--- config.mk ---
export PLATFORM = ihp-sg13g2
export DESIGN_NAME = riscv_lsu_ma
export DESIGN_NICKNAME = d
export VERILOG_FILES = /design/src/rtl/riscv_pkg.sv /design/src/rtl/riscv_lsu_align.sv /design/src/rtl/riscv_lsu_ma.sv
export SDC_FILE = /design/constraint.sdc
export NUM_CORES = 1
export LEC_CHECK = 0
export ABC_AREA = 1
export BUFFER_PORTS_ARGS = -buffer_cell sg13g2_buf_2
export CAP_MARGIN = 30
export CORE_MARGIN = 20
export CORE_UTILIZATION = 40
export DETAILED_ROUTE_END_ITERATION = 12
export GPL_TIMING_DRIVEN = 0
export SYNTH_ARGS = -nofsm -noshare
export SYNTH_HDL_FRONTEND = slang
export SYNTH_HIERARCHICAL = 1
export SYNTH_SLANG_ARGS = --single-unit
--- constraint.sdc ---
create_clock -name clk_i -period 8 [get_ports clk_i]
set_input_delay 0.8 -clock clk_i [delete_from_list [all_inputs] [get_ports clk_i]]
set_output_delay 0.8 -clock clk_i [all_outputs]
set_load 0.01 [all_outputs]
--- src/rtl/riscv_pkg.sv ---
// Shared load/store definitions for the RISC-V LSU: access size codes,
// the LSU state encoding and the byte-mask lookup.
package riscv_pkg;

  // Access size codes (funct3 encoding); 3, 6 and 7 are illegal.
  localparam logic [2:0] LDST_B  = 3'd0;
  localparam logic [2:0] LDST_H  = 3'd1;
  localparam logic [2:0] LDST_W  = 3'd2;
  localparam logic [2:0] LDST_BU = 3'd4;
  localparam logic [2:0] LDST_HU = 3'd5;

  typedef enum logic [1:0] {
    IDLE  = 2'd0,
    BEAT0 = 2'd1,
    BEAT1 = 2'd2,
    DONE  = 2'd3
  } lsu_state_t;

  // Unshifted byte mask for a size code; zero marks an illegal code.
  function automatic logic [3:0] ldst_base_mask(input logic [2:0] size);
    logic [3:0] m;
    m = 4'b0000;
    case (size)
      LDST_B, LDST_BU: m = 4'b0001;
      LDST_H, LDST_HU: m = 4'b0011;
      LDST_W:          m = 4'b1111;
      default:         m = 4'b0000;
    endcase
    return m;
  endfunction

endpackage

--- src/rtl/riscv_lsu_align.sv ---
// Combinational lane steering for the LSU: byte enables and store data for
// both beats, load-data extraction/extension, and size/alignment decode.
module riscv_lsu_align
  import riscv_pkg::*;
(
  input  logic [1:0]  off,
  input  logic [2:0]  size,
  input  logic [31:0] wd,
  input  logic [31:0] rd0,
  input  logic [31:0] rd1,
  output logic [3:0]  be0,
  output logic [3:0]  be1,
  output logic [31:0] wd0,
  output logic [31:0] wd1,
  output logic [31:0] rd,
  output logic        illegal,
  output logic        misaligned
);

  logic [3:0]  base;
  logic [7:0]  mask;
  logic [63:0] wide_wd;
  logic [31:0] shifted;

  // Mask, store-data shift and alignment classification.
  always_comb begin
    base       = ldst_base_mask(size);
    illegal    = (base == 4'b0000);
    mask       = {4'b0000, base} << off;
    be0        = mask[3:0];
    be1        = mask[7:4];
    wide_wd    = {32'h0, wd} << {off, 3'b000};
    wd0        = wide_wd[31:0];
    wd1        = wide_wd[63:32];
    misaligned = (((size == LDST_H) || (size == LDST_HU)) && (off == 2'd3)) ||
                 ((size == LDST_W) && (off != 2'd0));
  end

  // Load result: realign the two beats, then sign/zero-extend to 32 bits.
  always_comb begin
    shifted = 32'({rd1, rd0} >> {off, 3'b000});
    rd      = 32'h0;
    case (size)
      LDST_B:  rd = {{24{shifted[7]}}, shifted[7:0]};
      LDST_BU: rd = {24'h0, shifted[7:0]};
      LDST_H:  rd = {{16{shifted[15]}}, shifted[15:0]};
      LDST_HU: rd = {16'h0, shifted[15:0]};
      LDST_W:  rd = shifted;
      default: rd = 32'h0;
    endcase
  end

endmodule

--- src/rtl/riscv_lsu_ma.sv ---
// RISC-V load/store unit with misaligned-access support: splits an access
// that crosses a word boundary into two word beats on a single-beat memory
// handshake, with per-beat timeout and error reporting.
module riscv_lsu_ma
  import riscv_pkg::*;
#(
  parameter bit          MISALIGN_EN = 1'b1,
  parameter int unsigned TIMEOUT     = 16
) (
  input  logic        clk_i,
  input  logic        rst_ni,
  input  logic        core_req_i,
  input  logic        core_we_i,
  input  logic [2:0]  core_size_i,
  input  logic [31:0] core_addr_i,
  input  logic [31:0] core_wd_i,
  output logic [31:0] core_rd_o,
  output logic        core_stall_o,
  output logic        core_err_o,
  output logic        core_misalign_o,
  output logic        mem_req_o,
  output logic        mem_we_o,
  output logic [3:0]  mem_be_o,
  output logic [31:0] mem_addr_o,
  output logic [31:0] mem_wd_o,
  input  logic [31:0] mem_rd_i,
  input  logic        mem_ready_i
);

  lsu_state_t  state_q, state_d;
  logic [31:0] addr_q, addr_d, wd_q, wd_d, rd0_q, rd0_d, rd1_q, rd1_d, tmo_q, tmo_d;
  logic [2:0]  size_q, size_d;
  logic        we_q, we_d, err_q, err_d, mis_q, mis_d;

  logic        idle, beat1, done, reject, issue, tmo_hit;
  logic [31:0] sel_addr, sel_wd, base_addr, tmo_inc;
  logic [2:0]  sel_size;
  logic        sel_we;
  logic [3:0]  a_be0, a_be1;
  logic [31:0] a_wd0, a_wd1, a_rd;
  logic        a_illegal, a_misaligned;

  // In IDLE beat0 goes out the same cycle, so steer from the live core inputs.
  always_comb begin
    idle      = (state_q == IDLE);
    beat1     = (state_q == BEAT1);
    done      = (state_q == DONE);
    sel_addr  = idle ? core_addr_i : addr_q;
    sel_size  = idle ? core_size_i : size_q;
    sel_wd    = idle ? core_wd_i : wd_q;
    sel_we    = idle ? core_we_i : we_q;
    base_addr = {sel_addr[31:2], 2'b00};
    reject    = a_illegal | (a_misaligned & ~MISALIGN_EN);
    issue     = (idle & core_req_i & ~reject) | (state_q == BEAT0) | beat1;
    tmo_inc   = tmo_q + 32'd1;
    tmo_hit   = (TIMEOUT != 0) && issue && !mem_ready_i && (tmo_inc >= TIMEOUT);
  end

  riscv_lsu_align u_align (
    .off        (sel_addr[1:0]),
    .size       (sel_size),
    .wd         (sel_wd),
    .rd0        (rd0_q),
    .rd1        (rd1_q),
    .be0        (a_be0),
    .be1        (a_be1),
    .wd0        (a_wd0),
    .wd1        (a_wd1),
    .rd         (a_rd),
    .illegal    (a_illegal),
    .misaligned (a_misaligned)
  );

  // Next-state: latch the request in IDLE, then advance on beat completion or timeout.
  always_comb begin
    state_d = state_q;
    addr_d  = addr_q;
    size_d  = size_q;
    we_d    = we_q;
    wd_d    = wd_q;
    rd0_d   = rd0_q;
    rd1_d   = rd1_q;
    err_d   = err_q;
    mis_d   = mis_q;
    tmo_d   = tmo_q;
    unique case (state_q)
      IDLE: begin
        if (core_req_i) begin
          addr_d = core_addr_i;
          size_d = core_size_i;
          we_d   = core_we_i;
          wd_d   = core_wd_i;
          rd0_d  = 32'h0;
          rd1_d  = 32'h0;  // stays zero when beat1 is skipped
          err_d  = 1'b0;
          mis_d  = 1'b0;
          tmo_d  = 32'h0;
          if (reject) begin
            err_d   = 1'b1;
            mis_d   = ~a_illegal;
            state_d = DONE;
          end
        end
      end
      DONE:    state_d = IDLE;
      default: ;
    endcase
    if (issue) begin
      if (mem_ready_i) begin
        tmo_d = 32'h0;
        if (beat1) begin
          rd1_d   = mem_rd_i;
          state_d = DONE;
        end else begin
          rd0_d   = mem_rd_i;
          state_d = (a_be1 != 4'b0000) ? BEAT1 : DONE;
        end
      end else if (tmo_hit) begin
        tmo_d   = 32'h0;
        err_d   = 1'b1;
        state_d = DONE;
      end else begin
        tmo_d   = tmo_inc;
        state_d = beat1 ? BEAT1 : BEAT0;
      end
    end
  end

  // State and access registers; reset abandons any access in flight.
  always_ff @(posedge clk_i or negedge rst_ni) begin
    if (!rst_ni) begin
      state_q <= IDLE;
      addr_q  <= 32'h0;
      size_q  <= 3'd0;
      we_q    <= 1'b0;
      wd_q    <= 32'h0;
      rd0_q   <= 32'h0;
      rd1_q   <= 32'h0;
      err_q   <= 1'b0;
      mis_q   <= 1'b0;
      tmo_q   <= 32'h0;
    end else begin
      state_q <= state_d;
      addr_q  <= addr_d;
      size_q  <= size_d;
      we_q    <= we_d;
      wd_q    <= wd_d;
      rd0_q   <= rd0_d;
      rd1_q   <= rd1_d;
      err_q   <= err_d;
      mis_q   <= mis_d;
      tmo_q   <= tmo_d;
    end
  end

  // Outputs; gating with rst_ni keeps every output low while in reset.
  always_comb begin
    mem_req_o       = rst_ni & issue;
    mem_we_o        = mem_req_o & sel_we;
    mem_be_o        = mem_req_o ? (beat1 ? a_be1 : a_be0) : 4'b0000;
    mem_addr_o      = mem_req_o ? (base_addr + (beat1 ? 32'd4 : 32'd0)) : 32'h0;
    mem_wd_o        = mem_req_o ? (beat1 ? a_wd1 : a_wd0) : 32'h0;
    core_stall_o    = rst_ni & core_req_i & ~done;
    core_err_o      = rst_ni & done & err_q;
    core_misalign_o = rst_ni & done & mis_q;
    core_rd_o       = (rst_ni && done && !err_q && !we_q) ? a_rd : 32'h0;
  end

endmodule

# --- Word-level counts from Yosys, hierarchy flattened ---
# Index checks and enable logic that the tools add are counted.
totals:
  mem_bits_rw: 0
  memories: 0
  elab_cells: 102
  regBits: 168
  latchBits: 0
  input_bits: 104
  out_inout_bits: 105
  mem_bits_ro: 0
op_classes:
  multipliers: 0
  n_eq_ne: 9
  shifts: 3
  n_addsub: 2
  n_mux: 44
  n_bitwise: 13
  div: 0
  reduce_logical: 20
  n_lt_le_gt_ge: 1
op_table:
  columns: ["operator", "n"]
  rows:
  - ["$mux 32", 21]
  - ["$pmux 32 s5", 1]
  - ["$shl 32x5->64", 1]
  - ["$shr 64x5->32", 1]
  - ["$add 32x1->32 const B", 1]
  - ["$add 32x3->32", 1]
  - ["$ge 32x5->1 const B", 1]
  - ["$mux 2", 6]
  - ["$pmux 4 s3", 1]
  - ["$mux 1", 10]
  - ["$and 1x1->1", 9]
  - ["$mux 4", 2]
  - ["$shl 4x2->8", 1]
  - ["$eq 3x3->1 const B", 2]
  - ["$mux 3", 2]
  - ["$logic_and 1x1->1", 5]
  - ["$eq 2x2->1 const B", 2]
  - ["$logic_not 4->1", 1]
  - ["$pmux 2 s2", 1]
  - ["$reduce_and 2->1", 2]
  - ["$reduce_bool 2->1", 2]
  - ["$reduce_bool 4->1", 1]
  - ["$reduce_or 2->1", 2]
  - ["$eq 3x1->1 const B", 1]
  - ["11 further kinds", 15]

# --- Logic depth before layout (Yosys ltp) ---
# Gate-level depths: netlist of the first run.
depth:
  ltp_word: 15
  ltp_mapped: 23
  ltp_nobuf: 15

# --- By module ---
# The synthesis of the first run kept the hierarchy.
by_module_without_submodules:
  columns: ["module", "seq_area_each_um2", "n_inst", "area_each_um2", "cells_per_inst"]
  rows:
  - ["riscv_lsu_ma", 6809.4, 1, 13869.2, 979]
  - ["riscv_lsu_align", 0.0, 1, 4243.9, 449]

# --- Least setup slack after synthesis of the first run ---
# OpenSTA, ideal clock, no wires.
synth_path:
  kind: "register -> output"
  start: "register state_q[0]"
  end: "output port mem_addr_o[10]"
  slack_ps: 4658
  required_time_ps: 7200
  arrival_ps: 2542
  stages_incl_launch_ff: 22
  path_cell_list: "dfrbpq_1 > buf_16 > nor2_2 > buf_8 > buf_2 > buf_2 > buf_2 > buf_2 > buf_1 > buf_2 > buf_1 > nor2_1 > a21oi_1 > inv_4 > nor2_1 > buf_4 > nand2_1 > nor2b_1 > nand2_1 > buf_1 > buf_1 > nor3_1"
synth_between:
  elab_chain_len: 12
  elab_cells_between_ends: 23
  cone_classes: "add/sub: 1; eq/ne: 6; mux: 5; bitwise: 6; reduce/logical: 5"
synth_lines:
  columns: ["item", "line", "text"]
  rows:
  - ["start, declared", "riscv_lsu_ma.sv:30", "lsu_state_t state_q, state_d;"]
  - ["start signal, assigned", "riscv_lsu_ma.sv:143", "state_q <= state_d;"]
  - ["$logic_not 2->1 *", "riscv_lsu_ma.sv:45", "idle = (state_q == IDLE);"]
  - ["$mux 3 *", "riscv_lsu_ma.sv:49", "sel_size = idle ? core_size_i : size_q;"]
  - ["via sel_size[1]", "riscv_lsu_ma.sv:37", "logic [2:0] sel_size;"]
  - ["$eq 3x3->1 (tied with other cells)", null, null]
  - ["$reduce_or 2->1", "riscv_pkg.sv:23", "case (size)"]
  - ["$pmux 4 s3 *", "riscv_pkg.sv:23", null]
  - ["$logic_not 4->1 *", "riscv_lsu_align.sv:28", "illegal = (base == 4'b0000);"]
  - ["via a_illegal", "riscv_lsu_ma.sv:41", "logic a_illegal, a_misaligned;"]
  - ["$not 1->1 *", "riscv_lsu_ma.sv:54", "issue = (idle & core_req_i & ~reject) | (state_q == BEAT0) | beat1;"]
  - ["$and 1x1->1 *", "riscv_lsu_ma.sv:54", null]
  - ["$or 1x1->1 * (2 in a row)", "riscv_lsu_ma.sv:54", null]
  - ["$and 1x1->1 *", "riscv_lsu_ma.sv:158", "mem_req_o = rst_ni & issue;"]
  - ["$mux 32 *", "riscv_lsu_ma.sv:161", "mem_addr_o = mem_req_o ? (base_addr + (beat1 ? 32'd4 : 32'd0)) : 32'h0;"]
  - ["end, declared", "riscv_lsu_ma.sv:24", "output logic [31:0] mem_addr_o,"]
# The timed path passes the listed nets; every way through them passes the cells marked *.

# --- Worst setup path in the final report of the first run ---
layout_path:
  start: "register state_q[0]"
  end: "output port mem_wd_o[15]"
layout_between:
  elab_chain_len: 12
  elab_cells_between_ends: 24
  cone_classes: "eq/ne: 6; shift: 1; mux: 6; bitwise: 6; reduce/logical: 5"
layout_lines:
  columns: ["item", "line", "text"]
  rows:
  - ["$logic_not 2->1 *", "riscv_lsu_ma.sv:45", null]
  - ["$mux 3 *", "riscv_lsu_ma.sv:49", null]
  - ["via sel_size[0]", "riscv_lsu_ma.sv:37", null]
  - ["$eq 3x3->1 (tied with other cells)", null, null]
  - ["$reduce_or 2->1", "riscv_pkg.sv:23", null]
  - ["$pmux 4 s3 *", "riscv_pkg.sv:23", null]
  - ["$logic_not 4->1 *", "riscv_lsu_align.sv:28", null]
  - ["via a_illegal", "riscv_lsu_ma.sv:41", null]
  - ["$not 1->1 *", "riscv_lsu_ma.sv:54", null]
  - ["$and 1x1->1 *", "riscv_lsu_ma.sv:54", null]
  - ["$or 1x1->1 * (2 in a row)", "riscv_lsu_ma.sv:54", null]
  - ["$and 1x1->1 *", "riscv_lsu_ma.sv:158", null]
  - ["$mux 32 *", "riscv_lsu_ma.sv:162", "mem_wd_o = mem_req_o ? (beat1 ? a_wd1 : a_wd0) : 32'h0;"]
  - ["end, declared", "riscv_lsu_ma.sv:25", "output logic [31:0] mem_wd_o,"]
# Marks and branches as above.

==> flow_summary.yaml, run 1 <==
pwr:
  cellPowerDensity_mw_per_mm2: 217
  total_power_uw: 4760
  leakagePower_uw: 1.42
  ir_drop_v: 0.00551
global_routing:
  grt_pass1_vias: 10900
  grtUsageTotal_pct: 11.4
  grt_overflow: 0
  grt_pass1_wl_um: 80100
  grt_max_degree: 17
  antenna_found_initial: 0
floorplanning:
  top_level_ports: 209
  dieWidth_um: 250
  die_y_um: 250
  core-area_mm2: 0.0427
  rows: 54
  start_util_pct: 41.1
  taps: 0
  die_area_mm2: 0.0623
clocking:
  cts_tree: "done"
  root_buffer: "buf_8"
  clockBufferDepth: 3
  cts_buffers: 49
  clk_latency_ns: 0.39
  clk_pin_slew_ns: 0.02
  postCtsHoldBufs: 0
  post-cts-setup-buffers: 0
  htree_levels: 5
  ctsResizeCount: 0
  cts.sinks: 131
drt:
  viasPerCell: 6.17
  drt-total-wl_um: 54500
  drtIter0Drc: 682
  routedWlPerCell_um: 30.4
  dr_wl_metal4_um: 3620
  vias: 11100
  drt-pass1-iter-count: 5
  ant_nets: 0
  wl_metal3_um: 24700
  drc_errors: 0
  wl_metal2_um: 26100
worst_setup_path:
  cp.required_ns: 7.20
  crit_top_cell: "buf_1"
  endpoint_kind: "output pin"
  cp_max_fo: 8
  crit_arrival_ns: 5.42
  cp_slowest_cell: "buf_1"
  cp_slowest_stage_delay_ns: 0.23
  critPathKind: "reg -> out"
  setup.worst_path.start_class: "register"
placement:
  post-dp-hpwl_um: 44400
  port_buffers: 205
  gp_congestion: 0.526
status:
  status: "complete, but fails checks"
  violations: "fanout limit"
cells_and_area:
  drive_gt1_share_pct: 18.0
  register_area_mm2: 0.00642
  area_growth_pct: 24.8
  num_antenna_cells: 0
  fill_cells: 2638
  fin_nets: 1900
  fin_util_pct: 51.4
  multi_input_area_mm2: 0.00881
timing:
  post-route-period-util_pct: 77.7
  drv_fanout: 1
  post-route-min-period_ns: 6.22
  setup_viol: 0
  max_slew_margin_pct: 84.8
  grt_setup_unrepaired: "no"
  fin_setup_tns_ns: 0
  slew_viol_final: 0
  fin_worst_skew_ns: 0.0221
  finalHoldViolCount: 0
  max_freq_ghz: 0.161
  worst_pin_slew_ns: 0.380
worst_hold_path:
  hp-class: "reg -> reg"
synthesis:
  ys.warnings.count: 4
  synth.avg_cell_area_um2: 12.5
  syn_inst: 1404
  syn_area_mm2: 0.0176
job:
  max-cap-violations: 0
[metal layers]
metal	global-route usage, %	vias to the layer above	part of all wire (%)
Metal1	-	5419	-
Metal2	27.3	5146	48
Metal3	18.6	500	45
Metal4	0.802	23	6.6
Metal5	0	-	0.36
[layout by cell type (no fill, tap or decap), drive strengths merged]
| cell | instances |
|---|---|
| buf | 504 |
| nand2 | 198 |
| nor2 | 167 |
| a21oi | 165 |
| o21ai | 158 |
| inv | 155 |
| dfrbpq | 131 |
| nand3 | 100 |
| nor2b | 58 |
| nor3 | 51 |
| nand2b | 39 |
| mux2 | 32 |
| tielo | 12 |
| and3 | 10 |
| and2 | 8 |
| nand4 | 4 |
| nor4 | 2 |
| a221oi | 1 |
| a21o | 1 |
| a22oi | 1 |
[report_power, final]
group | switching (µW) | total [µW] | internal (µW)
clock network | 260 | 854 | 594
registers | 118 | 1430 | 1310
logic | 1450 | 2470 | 1020
[worst max-delay path, delay by kind of cell (launching register included)]
| family | cells | cell delay (ns) |
|---|---|---|
| flops | 1 | 0.20 |
| simple gates | 7 | 0.68 |
| buf+inv | 24 | 3.80 |
| compound gates | 2 | 0.34 |
[registers in the layout, summed over array words and instances (netlist names)]
name	count
state_q	2
addr_q	32
wd_q	32
size_q	3
rd1_q	24
err_q	1
rd0_q	32
we_q	1
tmo_q	4
[through the flow]
| stage | instances | hold WS (ns) | setup WS [ns] | cell area (µm²) |
|---|---|---|---|---|
| floorplan | 1414 | 0.269 | 4.66 | 17600 |
| global placement | 1619 | 0.279 | 3.64 | 19500 |
| detailed placement | 1745 | 0.284 | 2.19 | 20400 |
| CTS | 1797 | 0.291 | 1.77 | 21900 |
| global route | 1797 | 0.301 | 1.32 | 21900 |
| finish | 1797 | 0.292 | 1.78 | 21900 |
[area by class of cell]
type,count,area share [%]
timing repair buffer,331,12.6
clock buffer,49,6.85
clock inverter,3,0.0744
tie,12,0.397
inverter,152,3.90
multi-input combinational,995,40.1
sequential,131,29.2
buffer,124,6.76
[path summary, 6_finish.rpt]
kind | start | end | slack, ns | cells after the start
worst min-delay path | size_q[2] | size_q[2] | 0.29 | 2
worst max register to register | state_q[0] | rd0_q[20] | 2.96 | 33
min in group asynchronous | rst_ni | addr_q[27] | 0.92 | 3
worst max-delay path | state_q[0] | mem_wd_o[15] | 1.78 | 33
max in group asynchronous | rst_ni | rd0_q[16] | 6.28 | 6
worst min register to register | size_q[2] | size_q[2] | 0.29 | 2
Note: power is estimated with default switching activity, not from simulation.
==> run 2: changes to the inputs <==
==> constraint.sdc (replaced) <==
create_clock -name clk_i -period 5.6 [get_ports clk_i]
set_input_delay 0.56 -clock clk_i [delete_from_list [all_inputs] [get_ports clk_i]]
set_output_delay 0.56 -clock clk_i [all_outputs]
set_load 0.01 [all_outputs]
==> run 2 against run 1 <==
Effect of this change: sequential share of layout area is 0.060 points lower; critical path depth is 1 lower; the flow still finishes with violations (fanout limit); wire length hardly changed; critical path type unchanged; global-route usage hardly changed; clock skew is 0.00090 ns higher; largest power group unchanged.
==> flow_summary.yaml, run 2 (synthesis results as in run 1) <==
worst_setup_path:
  endpoint_kind: "output pin"
  cp_slowest_cell: "dfrbpq_1"
  setup.worst_path.start_class: "register"
  crit_top_cell: "buf_2"
  critPathKind: "reg -> out"
  worst-path-buf-inv: 24
  cp_slowest_stage_delay_ns: 0.20
  cp.required_ns: 5.04
  crit_family: "buffers and inverters"
  cp_max_fo: 8
  crit_arrival_ns: 4.68
timing:
  max_slew_margin_pct: 85.3
  max_freq_ghz: 0.191
  drv_fanout: 1
  finalHoldViolCount: 0
  worst_pin_slew_ns: 0.370
  whs_ns: 0.293
  post-route-min-period_ns: 5.24
  grt_setup_unrepaired: "no"
  setup_viol: 0
  fin_setup_tns_ns: 0
  fin_worst_skew_ns: 0.0230
  slew_viol_final: 0
  post-route-period-util_pct: 93.6
cells_and_area:
  mostFrequentLayoutCell: "buf_2"
  area_growth_pct: 25.1
  num_antenna_cells: 0
  final_cell_mix: "buf_2, nand2_1, buf_1"
  fin_cells: 1797
  reg_top3: "addr_q: 32 flops, rd0_q: 32 flops, wd_q: 32 flops"
  fill_cells: 2637
  register_area_mm2: 0.00642
  fin_nets: 1900
  design_area_mm2: 0.0220
  drive_gt1_share_pct: 19.0
  multi_input_area_mm2: 0.00883
drt:
  vias: 11100
  drt-pass1-iter-count: 5
  drtIter0Drc: 630
  ant_nets: 0
  viasPerCell: 6.18
  drc_errors: 0
  drt-total-wl_um: 54500
  routedWlPerCell_um: 30.3
placement:
  placed_area_mm2: 0.0204
  port_buffers: 205
  post-dp-hpwl_um: 44400
  dp_cells: 1745
  gp_congestion: 0.526
floorplanning:
  start_util_pct: 41.1
  taps: 0
  rows: 54
  core-area_mm2: 0.0427
  dieWidth_um: 250
  die_y_um: 250
  top_level_ports: 209
  die_area_mm2: 0.0623
clocking:
  htree_levels: 5
  root_buffer: "buf_8"
  cts_tree: "done"
  clk_latency_ns: 0.39
  clockBufferDepth: 3
  clk_pin_slew_ns: 0.02
  cts.sinks: 131
  cts_buffers: 49
  post-cts-setup-buffers: 0
  postCtsHoldBufs: 0
pwr:
  power.switching_uw: 2630
  p_comb_share_pct: 52.2
  ir_drop_v: 0.00791
  seqPwrFrac_pct: 29.9
  clock_power_share_pct: 17.9
  total_power_uw: 6820
  leakagePower_uw: 1.42
  switching_share_pct: 38.6
  internal_power_uw: 4190
  cellPowerDensity_mw_per_mm2: 310
worst_hold_path:
  hp-class: "reg -> reg"
job:
  max-cap-violations: 0
global_routing:
  grt_overflow: 0
  grt_pass1_vias: 10900
  antenna_found_initial: 0
  grt_max_degree: 17
  grt_pass1_wl_um: 80100
  grtUsageTotal_pct: 11.4
status:
  violations: "fanout limit"
  status: "complete, but fails checks"
[run 2: changes by cell type in the layout (fill, tap and decap cells not counted)]
cell	delta
a21oi_1	-4
a21oi_2	+4
buf_1	-13
buf_2	+13
[run 2: repair_timing]
action,CTS,global route
endpoints found under the setup margin,61,90
resized for setup,9,8
hold endpoints to repair,0,0
pin swaps,0,0
[run 2: final cells by class]
type	instances	share of cell area [%]
plain buffers	124	6.74
clock buffers	49	6.84
clock inverters	3	0.0743
inverters	152	3.89
multi-input cells	995	40.1
flip-flops and latches	131	29.2
tie cells	12	0.396
repair buffers	331	12.7
[run 2: final timing paths]
kind,start,to,slack [ns],depth (start not counted)
min in group asynchronous,rst_ni,addr_q[27],0.68,3
max reg2reg,state_q[0],rd0_q[20],1.20,33
max,state_q[0],mem_wd_o[8],0.36,32
min reg2reg,wd_q[8],wd_q[8],0.29,2
max in group asynchronous,rst_ni,rd0_q[16],4.12,6
min,wd_q[8],wd_q[8],0.29,2
[run 2: layer usage]
layer	track usage, %	wire length [µm]	part of all wire [%]	vias to the layer above
Metal5	0	58	0.11	-
Metal4	0.802	3610	6.6	6
Metal3	18.6	24800	45	497
Metal2	27.3	26100	48	5192
Metal1	-	-	-	5418
[run 2: stage by stage]
stage | setup slack (ns) | utilization (%)
4_1_cts | 0.0148 | 51.4
2_1_floorplan | 2.50 | -
5_1_grt | 0.0204 | 51.5
3_5_place_dp | 0.0339 | 47.8
3_3_place_gp | 1.48 | 45.7
6_report | 0.361 | 51.5
[run 2: power groups by stage]
stage | Sequential [µW] | Combinational [µW] | Clock, µW
after floorplan | 1980 | 2340 | 0
after global placement | 2040 | 3240 | 0
after detailed placement | 2040 | 3460 | 0
after CTS | 2040 | 3490 | 1220
after global routing | 2070 | 3870 | 1270
final | 2040 | 3560 | 1220
[run 2: worst reg2reg max path: cells and delay by family (launching register included)]
family	cells	stage delay, ns
compound gates	2	0.17
buf+inv	23	3.17
flops	1	0.20
simple gates	8	0.73
==> run 3: changes to the inputs <==
--- a/config.mk
+++ b/config.mk
@@ -12,6 +12,8 @@
 export CORE_UTILIZATION = 40
 export DETAILED_ROUTE_END_ITERATION = 12
 export GPL_TIMING_DRIVEN = 0
+export HOLD_SLACK_MARGIN = 0.03
+export RECOVER_POWER = 50
 export SYNTH_ARGS = -nofsm -noshare
 export SYNTH_HDL_FRONTEND = slang
 export SYNTH_HIERARCHICAL = 1
==> run 3 against run 2 <==
Effect of this change: the run still ends with fanout limit unresolved; clock-buffer cell count is the same; via count grew 0.14%; utilization hardly changed; critical path depth did not move; combinational power about the same; cell count unchanged; register-to-register slack better by 0.02 ns; clock power about the same; final area is essentially flat; non-clock buffer count stayed put; die area unchanged; maximum frequency is 0.60% higher.
==> flow_summary.yaml, run 3 (synthesis results as in run 1) <==
drt:
  ant_nets: 0
  viasPerCell: 6.19
  drt-pass1-iter-count: 5
  routedWlPerCell_um: 30.3
  drtIter0Drc: 677
  vias: 11100
  drc_errors: 0
  drt-total-wl_um: 54500
clocking:
  htree_levels: 5
  clk_latency_ns: 0.39
  clockBufferDepth: 3
  cts.sinks: 131
  postCtsHoldBufs: 0
  root_buffer: "buf_8"
  cts_buffers: 49
  post-cts-setup-buffers: 0
  cts_tree: "done"
  clk_pin_slew_ns: 0.02
worst_setup_path:
  cp_slowest_cell: "dfrbpq_1"
  r2r-end: "rd0_q[20]"
  crit_arrival_ns: 4.65
  setup.worst_path.start_class: "register"
  crit_top_cell: "buf_2"
  r2r_cells: 33
  cp_max_fo: 8
  rrSetupSlack_ns: 1.22
  r2r_start: "state_q[0]"
  cp_slowest_stage_delay_ns: 0.20
  endpoint_kind: "output pin"
  critPathKind: "reg -> out"
  cp.required_ns: 5.04
timing:
  post-route-period-util_pct: 93.0
  drv_fanout: 1
  fin_worst_skew_ns: 0.0236
  max_freq_ghz: 0.192
  max_slew_margin_pct: 84.7
  slew_viol_final: 0
  post-route-min-period_ns: 5.21
  worst_pin_slew_ns: 0.384
  setup_viol: 0
  finalHoldViolCount: 0
  grt_setup_unrepaired: "no"
  fin_setup_tns_ns: 0
placement:
  port_buffers: 205
  post-dp-hpwl_um: 44400
  gp_congestion: 0.526
floorplanning:
  top_level_ports: 209
  rows: 54
  die_area_mm2: 0.0623
  start_util_pct: 41.1
  die_y_um: 250
  taps: 0
  core-area_mm2: 0.0427
  dieWidth_um: 250
status:
  violations: "fanout limit"
  status: "complete, but fails checks"
worst_hold_path:
  hold_end: "wd_q[3]"
  hp-class: "reg -> reg"
  hold_path_depth: 2
  min-delay-start: "wd_q[3]"
cells_and_area:
  reg_top3: "addr_q: 32 flops, rd0_q: 32 flops, wd_q: 32 flops"
  fin_util_pct: 51.5
  fill_cells: 2637
  fin_nets: 1900
  drive_gt1_share_pct: 18.8
  num_antenna_cells: 0
  final_cell_mix: "buf_2, nand2_1, buf_1"
  area_growth_pct: 25.1
  mostFrequentLayoutCell: "buf_2"
job:
  max-cap-violations: 0
global_routing:
  grt_pass1_vias: 10900
  grt_overflow: 0
  grtUsageTotal_pct: 11.4
  grt_pass1_wl_um: 80100
  grt_max_degree: 17
  antenna_found_initial: 0
pwr:
  ir_drop_v: 0.00789
  total_power_uw: 6820
  leakagePower_uw: 1.42
  cellPowerDensity_mw_per_mm2: 310
[run 3: routing by layer]
metal   track usage [%]  part of all wire (%)  wire, µm  vias to the layer above
Metal4            0.802                   7.1      3900                       25
Metal1                -                     -         -                     5417
Metal2             27.3                    47     25700                     5165
Metal5                0                  0.38       209                        -
Metal3             18.6                    45     24700                      522
[run 3: metrics by stage]
| step | hold slack [ns] | cell area (µm²) | std cells | worst slack (ns) |
|---|---|---|---|---|
| final | 0.293 | 22000 | 1797 | 0.392 |
| after detailed placement | 0.284 | 20400 | 1745 | 0.0339 |
| after floorplan | 0.269 | 17600 | 1414 | 2.50 |
| after CTS | 0.291 | 22000 | 1797 | 0.0148 |
| after global placement | 0.279 | 19500 | 1619 | 1.48 |
| after global routing | 0.301 | 22000 | 1797 | 0.0204 |
[run 3: where the power goes]
part	total, µW	internal [µW]	switching, µW
clock network	1220	848	372
registers	2040	1870	169
logic	3560	1470	2090
[run 3: what timing repair did]
item,CTS,global route
cloned,0,0
resized for setup,9,8
endpoints found under the setup margin,61,90
[run 3: area by class of cell]
type	count	area, µm²	share of cell area (%)
multi-input combinational	995	8830	40.2
sequential	131	6420	29.2
timing repair buffer	331	2790	12.7
clock buffer	49	1500	6.84
buffer	124	1480	6.74
inverter	152	856	3.90
tie	12	87.1	0.396
clock inverter	3	16.3	0.0743
[run 3: worst max-delay path: cells and delay by family, from the launching register on]
family | cells | cell delay (ns)
buffers and inverters | 24 | 3.17
AO/OA/AOI/OAI | 2 | 0.31
AND/OR/NAND/NOR | 6 | 0.61
flip-flops | 1 | 0.20
[run 3: worst max-delay path by stage]
stage / from / to / slack, ns / cells after the start
after floorplan: state_q[0] / mem_addr_o[10] / 2.50 / 21
after global placement: state_q[0] / mem_be_o[0] / 1.48 / 22
after detailed placement: state_q[0] / mem_be_o[0] / 0.03 / 33
after CTS: state_q[0] / mem_addr_o[27] / 0.01 / 33
after global routing: state_q[0] / mem_be_o[2] / 0.02 / 32
final: state_q[0] / mem_wd_o[15] / 0.39 / 32
